$ cat config.mk
export PLATFORM = ihp-sg13g2
export DESIGN_NAME = seg7_scan_decoder
export DESIGN_NICKNAME = d
export VERILOG_FILES = /design/src/rtl/seg7_scan_decoder.sv
export SDC_FILE = /design/constraint.sdc
export NUM_CORES = 1
export LEC_CHECK = 0
export BUFFER_PORTS_ARGS = -buffer_cell sg13g2_buf_2
export CORE_AREA = 20 20 129 132
export DETAILED_ROUTE_END_ITERATION = 8
export DIE_AREA = 0 0 149 152
export PLACE_DENSITY = 0.94
export SETUP_SLACK_MARGIN = 0.05
export SYNTH_ARGS = -nofsm -noshare
export SYNTH_HDL_FRONTEND = slang
export SYNTH_SLANG_ARGS = --single-unit
$ cat constraint.sdc
create_clock -name clk -period 3.4 [get_ports clk]
set_clock_uncertainty 0.1 [all_clocks]
set_input_delay 0.34 -clock clk [delete_from_list [all_inputs] [get_ports clk]]
set_output_delay 0.34 -clock clk [all_outputs]
set_load 0.05 [all_outputs]
$ cat src/rtl/seg7_scan_decoder.sv
// Monitor for a multiplexed 4-digit 7-segment bus.
// It rebuilds the displayed hex value and flags glitches, illegal segment patterns and bus inactivity.
module seg7_scan_decoder #(
   parameter int STABLE_CYCLES = 4,
   parameter int TIMEOUT       = 4096
) (
   input  logic        clk,
   input  logic        rst,
   input  logic        an0,
   input  logic        an1,
   input  logic        an2,
   input  logic        an3,
   input  logic [6:0]  cathode,
   input  logic        dp,
   output logic [15:0] value,
   output logic [3:0]  dp_mask,
   output logic [3:0]  digit_valid,
   output logic        frame_done,
   output logic        seg_err,
   output logic        multi_err,
   output logic        stale
);

   localparam int CNT_W = $clog2(STABLE_CYCLES);
   localparam int TMO_W = $clog2(TIMEOUT + 1);
   localparam logic [CNT_W-1:0] CNT_MAX  = CNT_W'(STABLE_CYCLES - 1);
   localparam logic [CNT_W-1:0] CNT_FIRE = CNT_W'(STABLE_CYCLES - 2);
   localparam logic [TMO_W-1:0] TMO_MAX  = TMO_W'(TIMEOUT);
   // Idle bus: all anodes off, all segments off, dp off.
   localparam logic [11:0] SNAP_IDLE = 12'hFFF;

   // Returns {legal, nibble} for an active-low {g,f,e,d,c,b,a} pattern.
   function automatic logic [4:0] seg_decode(input logic [6:0] seg);
      logic [4:0] r;
      case (seg)
         7'h40:   r = 5'h10;
         7'h79:   r = 5'h11;
         7'h24:   r = 5'h12;
         7'h30:   r = 5'h13;
         7'h19:   r = 5'h14;
         7'h12:   r = 5'h15;
         7'h02:   r = 5'h16;
         7'h78:   r = 5'h17;
         7'h00:   r = 5'h18;
         7'h10:   r = 5'h19;
         7'h08:   r = 5'h1A;
         7'h03:   r = 5'h1B;
         7'h46:   r = 5'h1C;
         7'h21:   r = 5'h1D;
         7'h06:   r = 5'h1E;
         7'h0E:   r = 5'h1F;
         default: r = 5'h00;
      endcase
      return r;
   endfunction

   logic [11:0]      snap_q, snap_d, prev_q, prev_d;
   logic [CNT_W-1:0] cnt_q, cnt_d;
   logic [3:0]       captured_q, captured_d;
   logic [15:0]      scratch_q, scratch_d;
   logic [3:0]       scratch_dp_q, scratch_dp_d;
   logic [TMO_W-1:0] tmo_q, tmo_d;
   logic [15:0]      value_q, value_d;
   logic [3:0]       dp_mask_q, dp_mask_d;
   logic [3:0]       digit_valid_q, digit_valid_d;
   logic             frame_done_q, frame_done_d;
   logic             seg_err_q, seg_err_d;
   logic             multi_err_q, multi_err_d;
   logic             stale_q, stale_d;

   logic       stable, fire, one_hot, legal_cap, illegal_cap, complete;
   logic [3:0] an_low;
   logic [1:0] idx;
   logic [4:0] dec;

   always_comb begin
      snap_d = {an3, an2, an1, an0, cathode, dp};
      prev_d = snap_q;
      stable = (snap_q == prev_q);

      if (!stable)
         cnt_d = '0;
      else if (cnt_q != CNT_MAX)
         cnt_d = cnt_q + 1'b1;
      else
         cnt_d = cnt_q;

      // Saturation at CNT_MAX makes this fire once per stable period.
      fire = stable && (cnt_q == CNT_FIRE);

      an_low  = ~snap_q[11:8];
      dec     = seg_decode(snap_q[7:1]);
      idx     = 2'd0;
      one_hot = 1'b0;
      case (an_low)
         4'b0001: begin idx = 2'd0; one_hot = 1'b1; end
         4'b0010: begin idx = 2'd1; one_hot = 1'b1; end
         4'b0100: begin idx = 2'd2; one_hot = 1'b1; end
         4'b1000: begin idx = 2'd3; one_hot = 1'b1; end
         default: begin idx = 2'd0; one_hot = 1'b0; end
      endcase

      legal_cap   = fire && one_hot && dec[4];
      illegal_cap = fire && one_hot && !dec[4];
      complete    = (captured_q == 4'hF);

      captured_d    = complete ? 4'h0 : captured_q;
      scratch_d     = scratch_q;
      scratch_dp_d  = scratch_dp_q;
      digit_valid_d = digit_valid_q;
      if (legal_cap) begin
         scratch_d[{idx, 2'b00} +: 4] = dec[3:0];
         scratch_dp_d[idx]            = ~snap_q[0];
         digit_valid_d[idx]           = 1'b1;
         captured_d[idx]              = 1'b1;
      end else if (illegal_cap) begin
         digit_valid_d[idx] = 1'b0;
         captured_d[idx]    = 1'b0;
      end

      value_d      = complete ? scratch_q : value_q;
      dp_mask_d    = complete ? scratch_dp_q : dp_mask_q;
      frame_done_d = complete;
      seg_err_d    = illegal_cap;
      multi_err_d  = fire && (an_low != 4'h0) && !one_hot;

      if (legal_cap)
         tmo_d = '0;
      else if (tmo_q != TMO_MAX)
         tmo_d = tmo_q + 1'b1;
      else
         tmo_d = tmo_q;
      stale_d = (tmo_d == TMO_MAX);
   end

   // Snapshot history resets to the idle pattern with the counter saturated,
   // so coming out of reset never produces a spurious event.
   always_ff @(posedge clk or posedge rst) begin
      if (rst) begin
         snap_q        <= SNAP_IDLE;
         prev_q        <= SNAP_IDLE;
         cnt_q         <= CNT_MAX;
         captured_q    <= '0;
         scratch_q     <= '0;
         scratch_dp_q  <= '0;
         tmo_q         <= '0;
         value_q       <= '0;
         dp_mask_q     <= '0;
         digit_valid_q <= '0;
         frame_done_q  <= 1'b0;
         seg_err_q     <= 1'b0;
         multi_err_q   <= 1'b0;
         stale_q       <= 1'b0;
      end else begin
         snap_q        <= snap_d;
         prev_q        <= prev_d;
         cnt_q         <= cnt_d;
         captured_q    <= captured_d;
         scratch_q     <= scratch_d;
         scratch_dp_q  <= scratch_dp_d;
         tmo_q         <= tmo_d;
         value_q       <= value_d;
         dp_mask_q     <= dp_mask_d;
         digit_valid_q <= digit_valid_d;
         frame_done_q  <= frame_done_d;
         seg_err_q     <= seg_err_d;
         multi_err_q   <= multi_err_d;
         stale_q       <= stale_d;
      end
   end

   assign value       = value_q;
   assign dp_mask     = dp_mask_q;
   assign digit_valid = digit_valid_q;
   assign frame_done  = frame_done_q;
   assign seg_err     = seg_err_q;
   assign multi_err   = multi_err_q;
   assign stale       = stale_q;

endmodule
==> results of run 1 <==
[critical path: cells and delay by family, from the launching register on]
kind | cells | cell delay (ps)
buffers and inverters | 2 | 400
flip-flops | 1 | 210
AND/OR/NAND/NOR | 6 | 1120
[synth_stat cells]
cell type | instances | area (um^2)
a21o_1 | 8 | 102
xor2_1 | 9 | 131
buf_1 | 3 | 21.8
nand2_1 | 13 | 94.3
dfrbpq_1 | 91 | 4460
buf_16 | 1 | 45.4
buf_8 | 2 | 47.2
nor2_1 | 19 | 138
mux2_1 | 36 | 653
nand3b_1 | 2 | 25.4
o21ai_1 | 13 | 118
xnor2_1 | 16 | 232
and4_1 | 1 | 14.5
nor3_1 | 10 | 90.7
nand2b_1 | 8 | 72.6
or3_1 | 3 | 38.1
buf_2 | 3 | 27.2
nand3_1 | 18 | 163
nor4_1 | 11 | 120
and3_1 | 1 | 12.7
a21oi_1 | 4 | 36.3
nor4_2 | 3 | 65.3
inv_1 | 21 | 114
buf_4 | 2 | 29.0
or4_1 | 3 | 43.5
nand4_1 | 11 | 120
or2_1 | 3 | 27.2
nor2b_1 | 4 | 36.3
or3_2 | 1 | 14.5
nor2_2 | 3 | 32.7
[registers in the layout, summed over array words and instances (netlist names)]
register and flops:
tmo_q 13, scratch_q 16, value 16, captured_q 4, dp_mask 4, scratch_dp_q 4, frame_done 1, seg_err 1
multi_err 1, digit_valid 4, cnt_q 2, prev_q 12, stale 1, prev_d 12
[path summary, 6_finish.rpt]
check                               start        end  slack, ps
worst max-delay path            prev_d[7]  tmo_q[10]       1430
worst min-delay path            prev_d[4]  prev_q[4]        120
worst max register to register  prev_d[7]  tmo_q[10]       1430
worst min register to register  prev_d[4]  prev_q[4]        120
max in group asynchronous             rst  prev_q[7]       2100
min in group asynchronous             rst  prev_d[0]        240
[layout make-up]
cell class | count | area share, %
clock buffers | 17 | 4.82
multi-input cells | 200 | 29.3
flip-flops and latches | 91 | 54.8
inverters | 21 | 1.41
repair buffers | 79 | 9.31
clock inverters | 5 | 0.335
[per-stage QoR]
| step | instances | cell area, um^2 | utilization, % |
|---|---|---|---|
| floorplan | 323 | 7120 | - |
| global placement | 379 | 7510 | 65.4 |
| detailed placement | 379 | 7510 | 65.4 |
| CTS | 409 | 8060 | 70.2 |
| global route | 413 | 8130 | 70.8 |
| finish | 413 | 8130 | 70.8 |
[placed cells by master, fill, tap and decap left out]
cell,n
nand4_1,11
inv_1,26
or3_2,1
nand3b_1,2
nand2_1,13
buf_8,16
nor2_2,3
a21o_1,8
or2_1,3
xor2_1,9
and3_1,1
nor2_1,19
nor2b_1,4
mux2_1,36
nand3_1,18
nor4_2,3
a21oi_1,4
or4_1,3
nor4_1,11
or3_1,3
nand2b_1,8
and4_1,1
buf_4,1
buf_2,41
xnor2_1,16
buf_1,26
dfrbpq_1,91
o21ai_1,13
dlygate4sd3_1,12
nor3_1,10
[repair_timing]
| action | CTS | global route |
|---|---|---|
| endpoints found under the hold margin | 8 | 4 |
| hold buffers | 8 | 4 |
| endpoints found under the setup margin | 0 | 0 |
[per-layer routing]
layer   vias up  track usage, %
Metal5        -               0
Metal2     1174            18.0
Metal1     1374               -
Metal3       82            9.53
Metal4        8           0.159
[logic make-up after synthesis]
logic type      Yosys count  synth area share (%)
xor+xnor                 25                  5.09
simple gates            114                  15.6
buf+inv                  32                  4.00
flops                    91                  62.6
mux                      36                  9.17
compound gates           25                  3.59
[power by group]
part | total [mW] | internal [mW] | switching, mW
clock network | 0.608 | 0.359 | 0.249
registers | 1.45 | 1.44 | 0.00783
logic | 0.0649 | 0.0275 | 0.0373
total | 2.12 | 1.83 | 0.294
==> results.md, run 1 <==
Route:
- The routed wirelength normalized by instance count is 26.4 um.
- In the detailed route, the total length drawn on Metal3 is 4.34 mm.
- In this run, the number of DRC markers left after iteration 0 of detailed routing was 245.
- The Metal4 wirelength from detailed routing is 466 um.
- After detailed routing, the number of vias per cell comes to 6.39.
- The highest layer touched by signal routing is Metal5.
- For this run, design rule violations remaining after detail routing come to 0.
- The detail route stage leaves a number of antenna-violating nets equal to 0.
- The final layout contains routed wiring with a total length of 10.9 mm.
- The first TritonRoute pass finished after 4 iterations.
- The number of vias in the routed layout is 2638.
- After detailed routing, the wire length on Metal2 is 6.02 mm.

Yosys:
- The count of mapped cells out of synthesis is 323.
- The average cell area after synthesis is 22.1 um^2.
- The synthesized net count is 337.
- Summing every instance area after synthesis gives 0.00712 mm^2.
- Sequential cells were found to cover 62.6% of the synthesized design area.
- The flip-flop and latch count after synthesis is 91.
- The yosys synthesis warning count is 1.
- The number of different library cells used by synthesis comes to 30.

Clock network:
- For this design, the sink count on the clock tree is 91.
- The TritonCTS clock tree is done.
- The H-tree generated during clock tree synthesis spans 4 levels.
- Buffers added to address setup during post-CTS repair amount to 0.
- The clock root buffer master is buf_4.
- The clock transition at the registers of the reported paths is 30 ps.
- The clock latency at the later pin of the worst-skew pair is 330 ps.
- The number of gates given a new drive strength after cts is 0.
- The number of buffers created by CTS is 17.
- The number of buffers between clock root and the deepest sink is 2.

Global routing:
- The number of antenna violations at the first check in global routing was 0.
- Global routing used 6.69% of the available tracks.
- Entering global routing, the biggest net connects 17 pins.
- The first global-routing pass estimated 17.2 mm of wire.
- The number of global-route vias before repair is 2641.
- The total overflow reported by the global router is 0.

Placed design:
- The count of buffers added on input and output ports is 41.
- At the end of routability-driven placement, the weighted congestion stood at 0.509.
- Prior to clock tree synthesis, the placed netlist has a worst setup slack of 1500 ps.
- The HPWL after detailed placement is 8.06 mm.

Critical path:
- The signal on the critical path passes through buf_1 -> nand2_1 -> nor4_1 -> or3_1 -> nor4_2 -> nor2_1 -> buf_1 -> nor2_1.
- The critical path data arrival time is 2080 ps.
- The launching element type of the critical path is a flip-flop.
- The critical path's largest stage delay is 280 ps.
- The path depth of the worst reg2reg path is 8.
- The worst-path maximum fanout is 8.
- STA classifies the critical path endpoint as a flip-flop.
- The worst-path cell with the longest stage delay is nor4_1.
- The critical path start-end classification is flip-flop to flip-flop.
- The critical path data required time is 3510 ps.

Power and ir drop:
- The power per cell area is 261 mW/mm^2.
- The leakage power figure is 268 nW.
- Power comes to 2.12 mW.
- The worst vdd rail ir drop is 1.94 mV.

Die:
- The floorplan step defined a die boundary enclosing 0.0226 mm^2.
- The standard cell core area is 0.0115 mm^2.
- Measured along the x axis, the die boundary spans 149 um.
- In this run the vertical extent of the chip is 152 um.
- The cell row count is 28.
- Across the placement rows, the number of tap cells is 0.
- In this run the count of I/O pins placed on the die edge is 42.
- The starting density of the core is 62.0%.

STA:
- After layout, the minimum clock period comes to 1970 ps.
- The sum of negative setup slack is 0 ps.
- The worst setup margin is 1430 ps.
- Setup violations remaining at the end of the flow were counted as 0.
- The worst max-slew margin expressed relative to the limit is 84.4%.
- The count of final max-slew check failures is 0.
- The maximum achievable frequency is 509 MHz.
- At the pin with the least slew margin, the transition time is 391 ps.
- The portion of the clock cycle consumed by the worst path in the final layout is 57.8%.
- Final hold analysis gives a worst-case slack of 125 ps.
- Setup repair after global routing left no endpoint under its margin.
- The total count of hold-check failures in the final report is 0.
- The max-fanout violation count was 1.

Final layout:
- In the final layout, the multi-input gates occupy 0.00238 mm^2.
- Registers take 0.00446 mm^2.
- The number of fillers in the final layout is 476.
- The area growth from synthesis to layout is 14.1%.
- The proportion of layout cells with a drive suffix above 1 is 15.7%.
- For this run, the post-layout net count is 424.
- The number of antenna diodes in the final layout is 0.

Status:
- The flow ran to the end, but the final reports show violations.
- The final reports fail on max-fanout violations.

Worst hold path:
- Counting instances, the worst hold path has a depth of 0.
- The type of the tightest min-delay check is flip-flop to flip-flop.

Job:
- The max-cap violation count is 0.
(Power assumes the default switching activity.)
==> run 2, diff against run 1 <==
--- a/config.mk
+++ b/config.mk
@@ -6,10 +6,10 @@
 export NUM_CORES = 1
 export LEC_CHECK = 0
 export BUFFER_PORTS_ARGS = -buffer_cell sg13g2_buf_2
-export CORE_AREA = 20 20 129 132
+export CORE_AREA = 20 20 132 135
 export DETAILED_ROUTE_END_ITERATION = 8
-export DIE_AREA = 0 0 149 152
-export PLACE_DENSITY = 0.94
+export DIE_AREA = 0 0 152 155
+export PLACE_DENSITY = 0.9
 export SETUP_SLACK_MARGIN = 0.05
 export SYNTH_ARGS = -nofsm -noshare
 export SYNTH_HDL_FRONTEND = slang
==> constraint.sdc (replaced) <==
create_clock -name clk -period 1.9 [get_ports clk]
set_clock_uncertainty 0.1 [all_clocks]
set_input_delay 0.19 -clock clk [delete_from_list [all_inputs] [get_ports clk]]
set_output_delay 0.19 -clock clk [all_outputs]
set_load 0.05 [all_outputs]
==> results.md, run 2 (synthesis gave the netlist of run 1 again) <==
Global routing:
- Global routing used 9.35% of the available Metal3 tracks.
- The number of global-route vias before repair is 2653.
- The pin count of the biggest net entering global routing is 17.
- The first global-routing pass estimated 17.3 mm of wire.
- The fraction of Metal4 tracks used by global routing is 0%.
- The number of antenna violations at the first check in global routing was 0.
- In the global route stage, Metal2 resource usage came out at 17.6%.
- After global routing, the most crowded layer is Metal2.
- Global routing used 6.46% of the available tracks.
- The total overflow reported by the global router is 0.

Route:
- Wires add up to 10.7 mm.
- The routed layout has 2637 vias.
- Using the TritonRoute via totals, the vias-per-cell ratio works out to 6.26.
- The count of nets left with antenna violations once routing finished came out at 0.
- The count of routing violations after the opening detailed-route iteration is 114.
- The routed wirelength normalized by instance count is 25.5 um.
- Before antenna repair, the detailed router went through 4 iterations.
- The number of DRC violations after detailed routing is 0.

Final layout:
- Compared with the post-synthesis result, the final layout area differs by 15.4%.
- In the final design database the tool counted 432 nets.
- The repair_antennas step left the layout with diodes totalling 0.
- The library cell used most frequently in the layout, excluding fill and tap cells, is dfrbpq_1.
- The number of fillers in the final layout is 528.
- In the final layout, flip-flops and latches occupy 0.00446 mm^2.
- The library cells used most frequently in the layout, excluding fill and tap cells, are 91 x dfrbpq_1, 45 x buf_2, 36 x mux2_1, 29 x buf_1, 25 x inv_1.
- The combined area of the multi-input logic cells is 0.00239 mm^2.
- The proportion of layout cells with a drive suffix above 1 is 17.1%.

STA:
- The final critical-path required period is 1720 ps.
- The portion of the clock cycle consumed by the worst path in the final layout is 90.7%.
- Setup violations remaining at the end of the flow were counted as 0.
- Summed over all failing endpoints, the final setup total negative slack is 0 ps.
- For the pin with the worst max-slew slack, the measured transition is 442 ps.
- Measured against its own limit, the worst slew margin works out to 82.4%.
- The max-fanout violation count came to 1.
- The total count of hold-check failures in the final report is 0.
- Static timing analysis puts the maximum clock frequency at 580 MHz.
- The count of final max-slew check failures was 0.
- Setup repair after global routing left no endpoint under its margin.
- Across all setup checks in the final design, the least slack found is 177 ps.

Die:
- The number of tap cells inserted is 0.
- The die is 155 um tall.
- The cell row count is 29.
- The standard cell core area is 0.0123 mm^2.
- 42 I/O pins were placed.
- The die width is 152 um.
- Once the floorplan was initialized, standard cells occupied 58.1% of the core.
- The area of the die is 0.0236 mm^2.

Critical path:
- Data on the critical path arrives at its endpoint at 1840 ps.
- The launching element type of the critical path is a flip-flop.
- The worst register-to-register path begins at prev_d[7].
- Along the worst path, the maximum fanout reaches 8.
- STA classifies the critical path endpoint as a flip-flop.
- Tracing the worst setup path back leads to its startpoint at prev_d[7].
- The worst setup path is of the flip-flop to flip-flop kind.
- The critical path data required time is 2020 ps.

Status:
- The checks that failed: max-fanout violations.
- The flow ran to the end, but the final reports show violations.

Clock network:
- The root buffer cell chosen for the clock tree is buf_4.
- Clock latency on the worst-skew pair, taken at its later pin, is 340 ps.
- TritonCTS built the clock tree.
- The H-tree depth reported by CTS is 4.
- After clock tree synthesis, the clock-pin slew on the worst setup and hold paths is 30 ps.
- No sink is reached through more buffers than the 2 on the longest clock path.
- The clock net in this run drives a total of 91 sinks.
- The number of buffers created by CTS is 17.

Placed design:
- The pre-CTS worst setup slack is 181 ps.
- The count of buffers from port buffering is 41.
- The global placement routability congestion is 0.536.
- The half-perimeter wire length after placement is 8.10 mm.

Power and ir drop:
- The worst vdd rail ir drop is 3.86 mV.
- The power per cell area is 464 mW/mm^2.
- The overall power after layout is 3.81 mW.
- The leakage power figure is 314 nW.

Worst hold path:
- The type of the tightest min-delay check is input port to asynchronous set/reset pin.

Job:
- The max-cap violation count is 0.
[run 2: changes by cell type in the layout (fill, tap and decap cells not counted), sizes merged]
cell | before | now
buf | 84 | 92
[run 2: final timing paths]
path | to | slack (ps) | depth (start not counted)
worst max-delay path | scratch_dp_q[3] | 180 | 8
worst min-delay path | frame_done | 30 | 2
worst max register to register | scratch_dp_q[3] | 180 | 8
worst min register to register | prev_q[7] | 150 | 0
max in group asynchronous | digit_valid[1] | 1140 | 4
min in group clk | prev_q[7] | 150 | 0
[run 2: critical path: stages, from the launching register on]
cell,delay [ps]
dfrbpq_1,210
buf_1,170
xnor2_1,140
nand4_1,140
nor2_2,110
buf_1,170
nand4_1,160
nor2_2,200
mux2_1,210
[run 2: where the power goes]
| part | total (mW) | switching (mW) | internal (mW) |
|---|---|---|---|
| sequential | 2.60 | 0.0169 | 2.58 |
| combinational | 0.120 | 0.0666 | 0.0537 |
| clock | 1.09 | 0.452 | 0.643 |
[run 2: layout make-up]
type | count | share of cell area [%]
clock inverter | 5 | 0.331
multi-input combinational | 200 | 29.1
sequential | 91 | 54.2
clock buffer | 17 | 4.77
inverter | 21 | 1.41
timing repair buffer | 87 | 10.2
[run 2: routing by layer]
| layer | routed length (um) | vias up |
|---|---|---|
| Metal5 | 29 | - |
| Metal4 | 303 | 4 |
| Metal3 | 4460 | 54 |
| Metal2 | 5930 | 1187 |
| Metal1 | - | 1392 |
[run 2: per-stage QoR]
stage	instances	hold slack, ps	utilization (%)	area, um^2
after floorplan	323	92.2	-	7130
after global placement	386	125	61.7	7570
after detailed placement	386	142	61.7	7570
after CTS	420	9.15	66.8	8180
after global routing	421	3.34	67.1	8220
final	421	28.4	67.1	8220
[run 2: what timing repair did]
action / in CTS / in global routing
resized for setup: 0 / 3
hold endpoints to repair: 12 / 0
hold buffers: 12 / 0
setup buffers: 0 / 1
endpoints found under the setup margin: 0 / 16
==> run 3, diff against run 2 <==
--- a/config.mk
+++ b/config.mk
@@ -6,10 +6,13 @@
 export NUM_CORES = 1
 export LEC_CHECK = 0
 export BUFFER_PORTS_ARGS = -buffer_cell sg13g2_buf_2
-export CORE_AREA = 20 20 132 135
+export CELL_PAD_IN_SITES_DETAIL_PLACEMENT = 0
+export CELL_PAD_IN_SITES_GLOBAL_PLACEMENT = 1
+export CORE_AREA = 20 20 143 146
 export DETAILED_ROUTE_END_ITERATION = 8
-export DIE_AREA = 0 0 152 155
-export PLACE_DENSITY = 0.9
+export DIE_AREA = 0 0 163 166
+export PLACE_DENSITY = 0.89
+export RECOVER_POWER = 50
 export SETUP_SLACK_MARGIN = 0.05
 export SYNTH_ARGS = -nofsm -noshare
 export SYNTH_HDL_FRONTEND = slang
==> results.md, run 3 (synthesis gave the netlist of run 1 again) <==
Clock network:
- The number of sinks handled by clock tree synthesis is 91.
- Counting the buffers created by CTS gives 17.
- CTS built an H-tree with a depth of 4.
- The tree is rooted in a buf_4.
- The number of gates given a new drive strength after cts is 0.
- The number of buffers between clock root and the deepest sink is 2.
- Clock-pin slew was measured on the worst setup and hold paths at 40 ps.
- The later pin in the worst-skew pair is clocked with a latency of 340 ps.
- TritonCTS built the clock tree.

Critical path:
- The critical path data arrival time is 1890 ps.
- The setup path with the least slack is of type flip-flop to flip-flop.
- The worst setup path is launched from a flip-flop.
- Setup slack on the worst reg-to-reg path comes out at 130 ps.
- The type of destination of the critical path is a flip-flop.
- The worst-path maximum fanout is 8.
- The path depth of the worst reg2reg path is 9.
- The worst reg2reg path startpoint is prev_d[1].
- The critical path data required time is 2020 ps.
- The endpoint identified for the worst register-to-register timing path is scratch_dp_q[1].

Global routing:
- In the global route stage, Metal2 resource usage came out at 13.8%.
- The total overflow reported by the global router is 0.
- The number of global-route vias before repair is 2623.
- The total track usage is 5.54%.
- The number of antenna violations at the first check in global routing is 0.
- The first global-routing pass estimated 16.9 mm of wire.
- Entering global routing, the biggest net connects 17 pins.
- Global routing used 8.84% of the available Metal3 tracks.
- The busiest layer in global routing is Metal2.
- The fraction of Metal4 tracks used by global routing is 0.0165%.

STA:
- Counting I/O delays and the setup requirement, the final critical path takes 1770 ps.
- The count of final max-slew check failures is 0.
- Adding up every negative setup slack in the final design gives 0 ps.
- Setup repair after global routing could not meet its margin everywhere.
- Timing would allow up to 564 MHz.
- The worst max-slew margin expressed relative to the limit is 81.5%.
- The actual slew at the worst max-slew pin is 465 ps.
- The max-fanout violation count is 1.
- The total count of hold-check failures in the final report is 0.
- Setup violations remaining at the end of the flow were counted as 0.
- After layout, the worst path uses 93.4% of the clock period.

Status:
- The flow ran to the end, but the final reports show violations.
- The final reports fail on max-fanout violations.

Final layout:
- The register area is 0.00446 mm^2.
- The repair_antennas step left the layout with diodes totalling 0.
- The top cell types in the final layout, fill and taps aside, are 91 x dfrbpq_1, 66 x buf_1, 36 x mux2_1, 26 x inv_1, 19 x nor2_1.
- Cells with a size suffix above 1 make up 8.90% of the layout.
- For this run, the post-layout net count is 438.
- The most common cell after layout, fill and taps aside is dfrbpq_1.
- The combined area of the multi-input logic cells is 0.00238 mm^2.
- The filler cells instantiated in the layout total 778.
- The number of non-filler instances in the completed layout is 427.
- Relative to the synthesized area, the layout overhead comes to 15.0%.
- The final standard cell utilization of the core is 55.3%.

Die:
- The floorplan die height is 166 um.
- The standard cell core area is 0.0148 mm^2.
- The floorplan has 32 rows.
- 42 I/O pins were placed.
- For this configuration, the core starts out at a cell density of 48.1%.
- The die width is 163 um.
- The area of the die is 0.0271 mm^2.
- The flow inserted 0 tap cells.

Worst hold path:
- The path class of the tightest hold or removal check is flip-flop to flip-flop.
- The endpoint with the worst hold slack is prev_q[7].
- The worst hold path startpoint is prev_d[7].
- The number of stages on the worst hold path is 0.

Placed design:
- The global placement routability congestion is 0.485.
- Once detailed placement completed, the half-perimeter wirelength came to 8.07 mm.
- In this run, placement finished with an instance count of 388.
- The count of buffers from port buffering is 41.

Route:
- For this block, the initial DRC count from the detailed router was 77.
- In the routed layout, each cell is associated on average with a via count of 6.07.
- The first detailed-routing pass ran for 4 iterations.
- The number of DRC violations after detailed routing is 0.
- The routed wirelength normalized by instance count is 25.1 um.
- The total detailed-routing wirelength is 10.7 mm.
- The number of vias in the routed layout is 2594.
- In this run the remaining antenna-violating nets after routing total 0.

Power and ir drop:
- The power per cell area is 466 mW/mm^2.
- The worst vdd rail ir drop is 5.62 mV.
- The analysis attributes to cell leakage a power of 462 nW.

Job:
- Across the run, the number of max-cap violations was 0.
-- run 3: critical path, stage by stage (launching register included) --
cell,delay (ps)
dfrbpq_1,270
buf_1,130
inv_1,40
nor4_1,270
or3_1,180
nor4_2,50
buf_2,110
nor4_2,140
buf_1,180
mux2_1,200
-- run 3: worst max-delay path by stage --
stage	startpoint	end	slack (ps)	cells past startpoint
floorplan	prev_d[2]	scratch_q[4]	350	6
global placement	prev_d[7]	tmo_q[0]	200	8
detailed placement	prev_d[7]	tmo_q[0]	130	8
CTS	prev_d[7]	tmo_q[0]	120	8
global route	prev_d[3]	scratch_q[7]	10	8
finish	prev_d[1]	scratch_dp_q[1]	130	9
-- run 3: power breakdown --
group	switching, mW	internal (mW)
combinational	0.0656	0.0541
sequential	0.0164	2.58
clock	0.456	0.643
-- run 3: final cells by class --
class / count / share of cell area (%)
clock buffer: 17 / 4.79
clock inverter: 5 / 0.332
inverter: 21 / 1.40
multi-input combinational: 200 / 29.1
sequential: 91 / 54.4
timing repair buffer: 93 / 9.99
-- run 3: what timing repair did --
action	in CTS	in global routing
endpoints found under the hold margin	14	0
hold buffers	13	0
setup endpoints to repair	0	8
setup buffers	0	4
-- run 3: metal layers --
layer | up-vias | wire length, um
Metal5 | - | 0
Metal4 | 0 | 247
Metal3 | 53 | 4810
Metal2 | 1141 | 5670
Metal1 | 1400 | -
-- run 3: through the flow --
step / hold WS (ps) / instance area [um^2] / power [mW] / setup slack, ps
3_5_place_dp: 132 / 7580 / 2.72 / 132
2_1_floorplan: 92.2 / 7130 / 2.69 / 350
4_1_cts: 138 / 8210 / 3.84 / 123
5_1_grt: 145 / 8190 / 3.93 / 12.5
3_3_place_gp: 117 / 7580 / 2.72 / 201
6_report: 135 / 8190 / 3.82 / 126
